`src/rtl/detonator_pkg.sv`:
```
// ============================================================================
// detonator_pkg : shared state encoding and widths for the detonator sequencer
// Rev 1.0
// ============================================================================
`default_nettype none

package detonator_pkg;

  localparam int REM_W = 8;
  localparam int ERR_W = 4;

  typedef enum logic [1:0] {
    ST_IDLE  = 2'd0,
    ST_ARMED = 2'd1,
    ST_SAFE  = 2'd2,
    ST_BOOM  = 2'd3
  } state_t;

endpackage

`default_nettype wire

```
`src/rtl/rt_tick.sv`:
```
// ============================================================================
// rt_tick : one-cycle tick on each rising edge of a blinker square wave,
//           masked for the first cycle after the enable rises.  Rev 1.0
// ============================================================================
`default_nettype none

module rt_tick (
  input  logic clk,
  input  logic rst,
  input  logic i_en,
  input  logic i_rt,
  output logic o_tick
);

  logic r_en_q;
  logic r_rt_q;

  always_ff @(posedge clk) begin
    if (rst) begin
      r_en_q <= 1'b0;
      r_rt_q <= 1'b0;
    end else begin
      r_en_q <= i_en;
      r_rt_q <= i_rt;
    end
  end

  // r_en_q gates out a stale high level of i_rt seen right after enable
  assign o_tick = i_en & r_en_q & i_rt & ~r_rt_q;

endmodule

`default_nettype wire

```
`src/rtl/detonator_seq.sv`:
```
// ============================================================================
// detonator_seq : countdown sequencer (idle/armed/safe/boom) timed by the
//                 red_led blinker toggle output.  Rev 1.0
// ============================================================================
`default_nettype none

module detonator_seq
  import detonator_pkg::*;
#(
  parameter int unsigned ARM_SECS    = 30,
  parameter int unsigned ERR_PENALTY = 5,
  parameter int unsigned MAX_ERR     = 3
) (
  input  logic             clk,
  input  logic             rst,
  input  logic             arm,
  input  logic             disarm,
  input  logic             err,
  input  logic             blink_rt,
  output logic             blink_en,
  output logic             led,
  output logic [1:0]       state,
  output logic [REM_W-1:0] remaining,
  output logic [ERR_W-1:0] err_cnt,
  output logic             boom,
  output logic             safe
);

  localparam logic [REM_W-1:0] c_ARM_SECS = REM_W'(ARM_SECS);
  localparam logic [REM_W:0]   c_PENALTY  = (REM_W + 1)'(ERR_PENALTY);
  localparam logic [ERR_W-1:0] c_MAX_ERR  = ERR_W'(MAX_ERR);

  state_t           r_state;
  state_t           w_state_nxt;
  logic [REM_W-1:0] r_rem;
  logic [REM_W-1:0] w_rem_nxt;
  logic [ERR_W-1:0] r_err;
  logic [ERR_W-1:0] w_err_nxt;
  logic             r_blink_en;
  logic             r_boom;
  logic             r_safe;

  logic             w_tick;
  logic [REM_W:0]   w_dec;
  logic [REM_W:0]   w_diff;
  logic [REM_W-1:0] w_rem_sat;
  logic [ERR_W-1:0] w_err_inc;

  rt_tick u_rt_tick (
    .clk    (clk),
    .rst    (rst),
    .i_en   (r_blink_en),
    .i_rt   (blink_rt),
    .o_tick (w_tick)
  );

  // A negative 9-bit difference means the penalty overran the count
  assign w_dec     = {{REM_W{1'b0}}, w_tick} + (err ? c_PENALTY : '0);
  assign w_diff    = {1'b0, r_rem} - w_dec;
  assign w_rem_sat = w_diff[REM_W] ? '0 : w_diff[REM_W-1:0];
  assign w_err_inc = r_err + ERR_W'(1);

  always_comb begin
    w_state_nxt = r_state;
    w_rem_nxt   = r_rem;
    w_err_nxt   = r_err;
    case (r_state)
      ST_IDLE, ST_SAFE: begin
        if (arm) begin
          w_state_nxt = ST_ARMED;
          w_rem_nxt   = c_ARM_SECS;
          w_err_nxt   = '0;
        end
      end
      ST_ARMED: begin
        if (disarm) begin
          w_state_nxt = ST_SAFE;
        end else begin
          w_rem_nxt = w_rem_sat;
          if (err) w_err_nxt = w_err_inc;
          if ((w_rem_sat == '0) || (err && (w_err_inc == c_MAX_ERR)))
            w_state_nxt = ST_BOOM;
        end
      end
      ST_BOOM: w_state_nxt = ST_BOOM;
      default: w_state_nxt = ST_IDLE;
    endcase
  end

  always_ff @(posedge clk) begin
    if (rst) begin
      r_state    <= ST_IDLE;
      r_rem      <= '0;
      r_err      <= '0;
      r_blink_en <= 1'b0;
      r_boom     <= 1'b0;
      r_safe     <= 1'b0;
    end else begin
      r_state    <= w_state_nxt;
      r_rem      <= w_rem_nxt;
      r_err      <= w_err_nxt;
      r_blink_en <= (w_state_nxt == ST_ARMED);
      r_boom     <= (w_state_nxt == ST_BOOM);
      r_safe     <= (w_state_nxt == ST_SAFE);
    end
  end

  assign state     = r_state;
  assign remaining = r_rem;
  assign err_cnt   = r_err;
  assign blink_en  = r_blink_en;
  assign boom      = r_boom;
  assign safe      = r_safe;
  assign led       = r_boom | (r_blink_en & blink_rt);

endmodule

`default_nettype wire

```
`config.mk`:
```
export PLATFORM = asap7
export DESIGN_NAME = detonator_seq
export DESIGN_NICKNAME = d
export VERILOG_FILES = /design/src/rtl/detonator_pkg.sv /design/src/rtl/rt_tick.sv /design/src/rtl/detonator_seq.sv
export SDC_FILE = /design/constraint.sdc
export NUM_CORES = 1
export LEC_CHECK = 0
export BUFFER_PORTS_ARGS = -buffer_cell BUFx4_ASAP7_75t_R
export CAP_MARGIN = 20
export CORE_MARGIN = 2
export CORE_UTILIZATION = 59
export CORNER = TC
export CTS_CLUSTER_SIZE = 14
export DETAILED_ROUTE_END_ITERATION = 8
export PLACE_DENSITY = 0.95
export RECOVER_POWER = 50
export SYNTH_ARGS = -nofsm -noshare
export SYNTH_HDL_FRONTEND = slang
export SYNTH_SLANG_ARGS = --single-unit
```
`constraint.sdc`:
```
# times in ps, capacitances in fF
create_clock -name clk -period 510 [get_ports clk]
set_input_delay 76.5 -clock clk [delete_from_list [all_inputs] [get_ports clk]]
set_output_delay 76.5 -clock clk [all_outputs]
set_load 1 [all_outputs]
```
==> metrics, run 1 <==
M3 WL=170 µm; reg-to-reg slack, setup=178 ps; final wirelength=335 µm; delay-heaviest family, CP=simple AND/OR/NAND/NOR gates; Area Overhead vs Synth=21.2%; worst flop-to-flop path endpoint=remaining[6]; worst slew pin tran=70.3 ps; layout net count=161; max-slew violations=0; post-synthesis simple-gate area fraction=27.9%; CTS tree=built; Design Area, Final=19.3 µm²; Adder-Cell Fraction of Synth Area=1.28%; first drt pass iteration count=3; cts bufs inserted=3; DR top layer=M5; Critical Path Fanout Max=5; Worst-Skew Late Latency=47 ps; status=finished clean; post-route ant nets=0; Leakage=16.7 nW; Die Span Y=9.20 µm; Yosys reg bits=19; CP Class=flip-flop to flip-flop; share of cells above drive strength 1=32.0%; Async SR Flop Fraction=0%; WL per Instance=1.77 µm; RSZ-0062 raised after global routing=no; Yosys warning count=1; PwrDens=5580 nW/µm²; Final Hold Vio Count=0; Hold Path End=u_rt_tick.r_rt_q; hold-fix buffers at CTS=0; Core Region=24.9 µm²; WP buf/inv=2; initial core utilization=64.0%; clock buffer depth=2; CP arrival=367 ps; Diodes inserted=0; Fill cells=111; Final setup viols=0; gate count of the mapped netlist=130; clock skew=4.59 ps; clock root buffer=BUFx2; Setup TNS=0 ps; CP Launch Type=flip-flop; # rows=18; Post-CTS Resized=0; largest cells by area after synthesis=DFFHQNx1, INVx1, AO21x1; Port Buffer Count=23; Post-Syn Area=16.0 µm²; Via Count=1248; min Tclk post-route=332 ps; Sink Count=19; Seq/Total Area, Yosys=34.7%; number of top-level pins=24; Die W=9.20 µm; CP Capture Type=flip-flop; max_slew headroom=78.0%; DR WL M4=31 µm; Reg2Reg Depth=8; Hold WC Path Type=input pin to flip-flop; total grt overflow=0; initial DRC count=45; largest net degree at the start of global routing=12; Post-Syn Nets=137; Required @ worst endpoint=545 ps; All-Layer GR Usage=4.91%; Yosys top cell area share=34.7%; H-Tree Depth=1; RePlAce Congestion=0.526; hold path start=blink_rt; Compound-Gate Fraction of Synth Area=20.9%; largest family of logic cells by synthesized area=simple AND/OR/NAND/NOR gates; syn_area_per_cell=0.123 µm²; hold depth=2; biggest area consumer among synthesized cells=DFFHQNx1; Crit-path slowest cell=DFFHQNx1; most frequent CP cell=AND5x1; Synth cell types=34; Clock transition at path regs=35 ps; placed inst area=19.0 µm²; fmax=3010 MHz; Die ar.=84.7 µm²; number of global-route vias before repair=1157; MaxCap Viol Count=0; HPWL after DPL=255 µm; final period utilization=65.2%; CP Cell Sequence=INVx1 -> AND4x1 -> FAx1 -> INVx2 -> AO22x2 -> AND5x1 -> AND5x1 -> AO221x2; post-CTS setup buffers=0; xor and xnor area share after synthesis=5.11%; reg2reg start=blink_en; drt via density=6.60; first-pass GRT wire length=555 µm; DRC Markers=0; maximum VDD drop=2780 µV; wire length on M2=115 µm; peak per-stage delay on the critical path=62 ps; ys flop type=DFFHQNx1
state kept, by name (all words and copies together), names as in the netlist:
register and count:
u_rt_tick.r_rt_q 1, boom 1, u_rt_tick.r_en_q 1, err_cnt 4
remaining 8, state 2, blink_en 1, safe 1
placed cells by master (no fill, tap or decap), types with 3 or more instances in the layout:
cell and n:
AND2x2 4, AND3x1 7, AND4x2 3, AO21x1 10, AOI21x1 4, BUFx2 4
BUFx4 22, DFFHQNx1 19, INVx1 26, NAND2x1 7, NOR2x1 5, OA21x2 4
OR3x1 5, OR4x1 3, OR5x1 3, XNOR2x2 4
worst max-delay path by stage:
stage	start	to	slack [ps]	depth (start not counted)
after floorplan	blink_rt	remaining[6]	190	7
after global placement	blink_rt	remaining[6]	162	8
after detailed placement	blink_rt	remaining[6]	159	8
after CTS	blink_en	remaining[6]	180	8
after global routing	blink_en	remaining[6]	170	8
final	blink_en	remaining[6]	178	8
cell type report:
class | instances | area [µm²] | area share, %
clock buffer | 4 | 0.423 | 2.19
inverter | 27 | 1.20 | 6.18
multi-input combinational | 80 | 8.82 | 45.6
sequential | 19 | 5.54 | 28.6
tap | 36 | 1.05 | 5.43
timing repair buffer | 23 | 2.32 | 12.0
where the power goes:
part | internal [mW] | leakage (nW) | switching [mW]
combinational | 0.0148 | 11.9 | 0.0147
clock | 0.0143 | 0.512 | 0.0139
sequential | 0.0469 | 4.24 | 0.00327
total | 0.0760 | 16.7 | 0.0319
cells in the mapped netlist, types with 3 or more instances:
| library cell | n |
|---|---|
| AOI21x1 | 4 |
| AND4x2 | 3 |
| NOR2x1 | 5 |
| DFFHQNx1 | 19 |
| XNOR2x2 | 4 |
| INVx1 | 24 |
| NAND2x1 | 7 |
| OR5x1 | 3 |
| AO21x1 | 10 |
| OR4x1 | 3 |
| AND2x2 | 4 |
| OA21x2 | 4 |
| AND3x1 | 7 |
| OR3x1 | 5 |
| INVx2 | 3 |
through the flow:
step                      power, mW  util (%)  instances  hold WS [ps]  setup WS, ps
after global placement       0.0809      76.1        185          53.6           162
after CTS                     0.108      77.8        189          52.4           180
after global routing          0.111      77.6        189          50.0           170
after detailed placement     0.0814      76.1        185          56.8           159
final                         0.108      77.6        189          53.0           178
after floorplan              0.0743         -        130          53.1           190
cell families after synthesis:
| logic type | after synthesis |
|---|---|
| simple gates | 45 |
| buf+inv | 31 |
| compound gates | 29 |
| flops | 19 |
| xor+xnor | 5 |
| fa+ha+maj | 1 |
per-layer routing:
layer	vias to the layer above	global-route usage, %
M4	23	1.69
M1	489	-
M3	86	10.1
M6	0	0
M2	650	9.89
M7	-	0
M5	0	2.09
Note: power is estimated with default switching activity, not from simulation.
==> run 2: changes to the inputs <==
CORE_UTILIZATION = 49   (was 59)
PLACE_DENSITY = 0.88   (was 0.95)
clock period = 280 ps   (was 510 ps; I/O delays follow)
==> run 2 against run 1 <==
Effect of this change:
- the flow now finishes with violations (setup timing)
- clock skew fell by 0.13 ps
- register-to-register slack got worse by 200 ps
- critical endpoint is now state[1]
- die area rose by 11%
- global-route usage fell by 0.50 points
- sequential power rose by 82%
- hold slack got worse by 36 ps
- highest routed layer unchanged
- via count barely moved
- combinational power rose by 100%
- first-iteration DRC count fell by 31%
- clock power rose by 84%
==> metrics, run 2 (synthesis results as in run 1) <==
status=finished, violations left; violated checks=setup timing; PwrDens=9920 nW/µm²; Clock transition at path regs=35 ps; Die Span Y=9.71 µm; clock root buffer=BUFx2; first drt pass iteration count=2; DRC Markers=0; fin worst setup slack=-23.6 ps; H-Tree Depth=1; Diodes inserted=0; Leakage=18.0 nW; max_slew headroom=77.4%; worst slew pin tran=72.5 ps; number of top-level pins=24; min Tclk post-route=304 ps; layout net count=170; Sink Count=19; most common cell after layout, fill and taps aside=INVx1; MaxCap Viol Count=0; most frequent cells in the layout=INVx1, BUFx4, DFFHQNx1; CP Launch Type=flip-flop; Setup TNS=-119 ps; Hold WC Path Type=input pin to flip-flop; Sequential Power Share=45.1%; clock skew=4.46 ps; maximum VDD drop=6590 µV; dpl cells=197; total grt overflow=0; largest net degree at the start of global routing=12; Design Area, Final=20.5 µm²; RePlAce Congestion=0.513; initial core utilization=52.6%; Multi-input gate area=9.00 µm²; clock buffer depth=2; share of cells above drive strength 1=37.0%; Area Overhead vs Synth=28.1%; number of global-route vias before repair=1210; Post-CTS Resized=0; power share of the clock group=25.6%; placed inst area=20.0 µm²; Die ar.=94.2 µm²; Critical Path Fanout Max=3; cts bufs inserted=3; CP Capture Type=flip-flop; All-Layer GR Usage=4.41%; Sequential Area=5.54 µm²; Hold Worst Slack=16.5 ps; final wirelength=339 µm; initial DRC count=31; first-pass GRT wire length=554 µm; post-route ant nets=0; Fill cells=156; max-slew violations=0; max reg flops=8; pre-CTS setup slack=-34.2 ps; Via Count=1249; Die W=9.71 µm; drt via density=6.18; Port Buffer Count=23; Required @ worst endpoint=330 ps; HPWL after DPL=264 µm; Finished Layout Cells=202; fin util=67.5%; # rows=20; switching power=0.0597 mW; CP Class=flip-flop to flip-flop; WL per Instance=1.68 µm; Pint=0.143 mW; CP arrival=354 ps; RSZ-0062 raised after global routing=yes; Core Region=30.3 µm²; switch share=29.4%; CTS tree=built; Final Hold Vio Count=0; fmax=3290 MHz; Worst-Skew Late Latency=47 ps; combinational share of power=29.3%; final period utilization=108%; Final setup viols=8; Tot Pwr=0.203 mW
## run 2: cell types whose count changed in the layout (fill, tap and decap cells not counted), sizes merged
cell  change
BUF       +9
## run 2: metal layers
| layer | global-route usage, % | part of all wire [%] | routed length [µm] |
|---|---|---|---|
| M7 | 0 | 0 | 0 |
| M6 | 0 | 0 | 0 |
| M3 | 9.12 | 52 | 176 |
| M5 | 1.73 | 3.8 | 13 |
| M2 | 8.85 | 37 | 126 |
| M4 | 1.62 | 6.8 | 23 |
## run 2: area by class of cell
class                   count  share of cell area, %
multi-input cells          80                   44.0
inverters                  27                   5.92
repair buffers             32                   15.3
clock buffers               4                   2.07
flip-flops and latches     19                   27.1
well taps                  40                   5.70
## run 2: path summary, 6_finish.rpt
check	depth (start not counted)	slack [ps]	end	from
worst min register to register	1	58	remaining[7]	remaining[7]
worst min-delay path	2	17	err_cnt[2]	rst
worst max-delay path	8	-24	state[1]	blink_en
worst max register to register	8	-24	state[1]	blink_en
## run 2: timing repair
item,in CTS,in global routing
setup endpoints to repair,10,10
pin swaps,9,1
gates cloned,0,0
setup buffers,1,0
hold buffers,0,0
## run 2: worst max-delay path, cell delays in order, from the launching register on
cell	delay [ps]
DFFHQNx1	63
INVx2	13
AND4x1	35
FAx1	27
BUFx3	28
XNOR2x2	25
AO33x2	38
AO221x1	38
OA211x2	39
## run 2: power groups by stage
| stage | Sequential [mW] | Clock [mW] | Combinational, mW |
|---|---|---|---|
| after global placement | 0.0949 | 0 | 0.0581 |
| final | 0.0914 | 0.0520 | 0.0595 |
| after floorplan | 0.0937 | 0 | 0.0425 |
| after detailed placement | 0.0951 | 0 | 0.0588 |
| after CTS | 0.0916 | 0.0525 | 0.0598 |
| after global routing | 0.0920 | 0.0545 | 0.0623 |
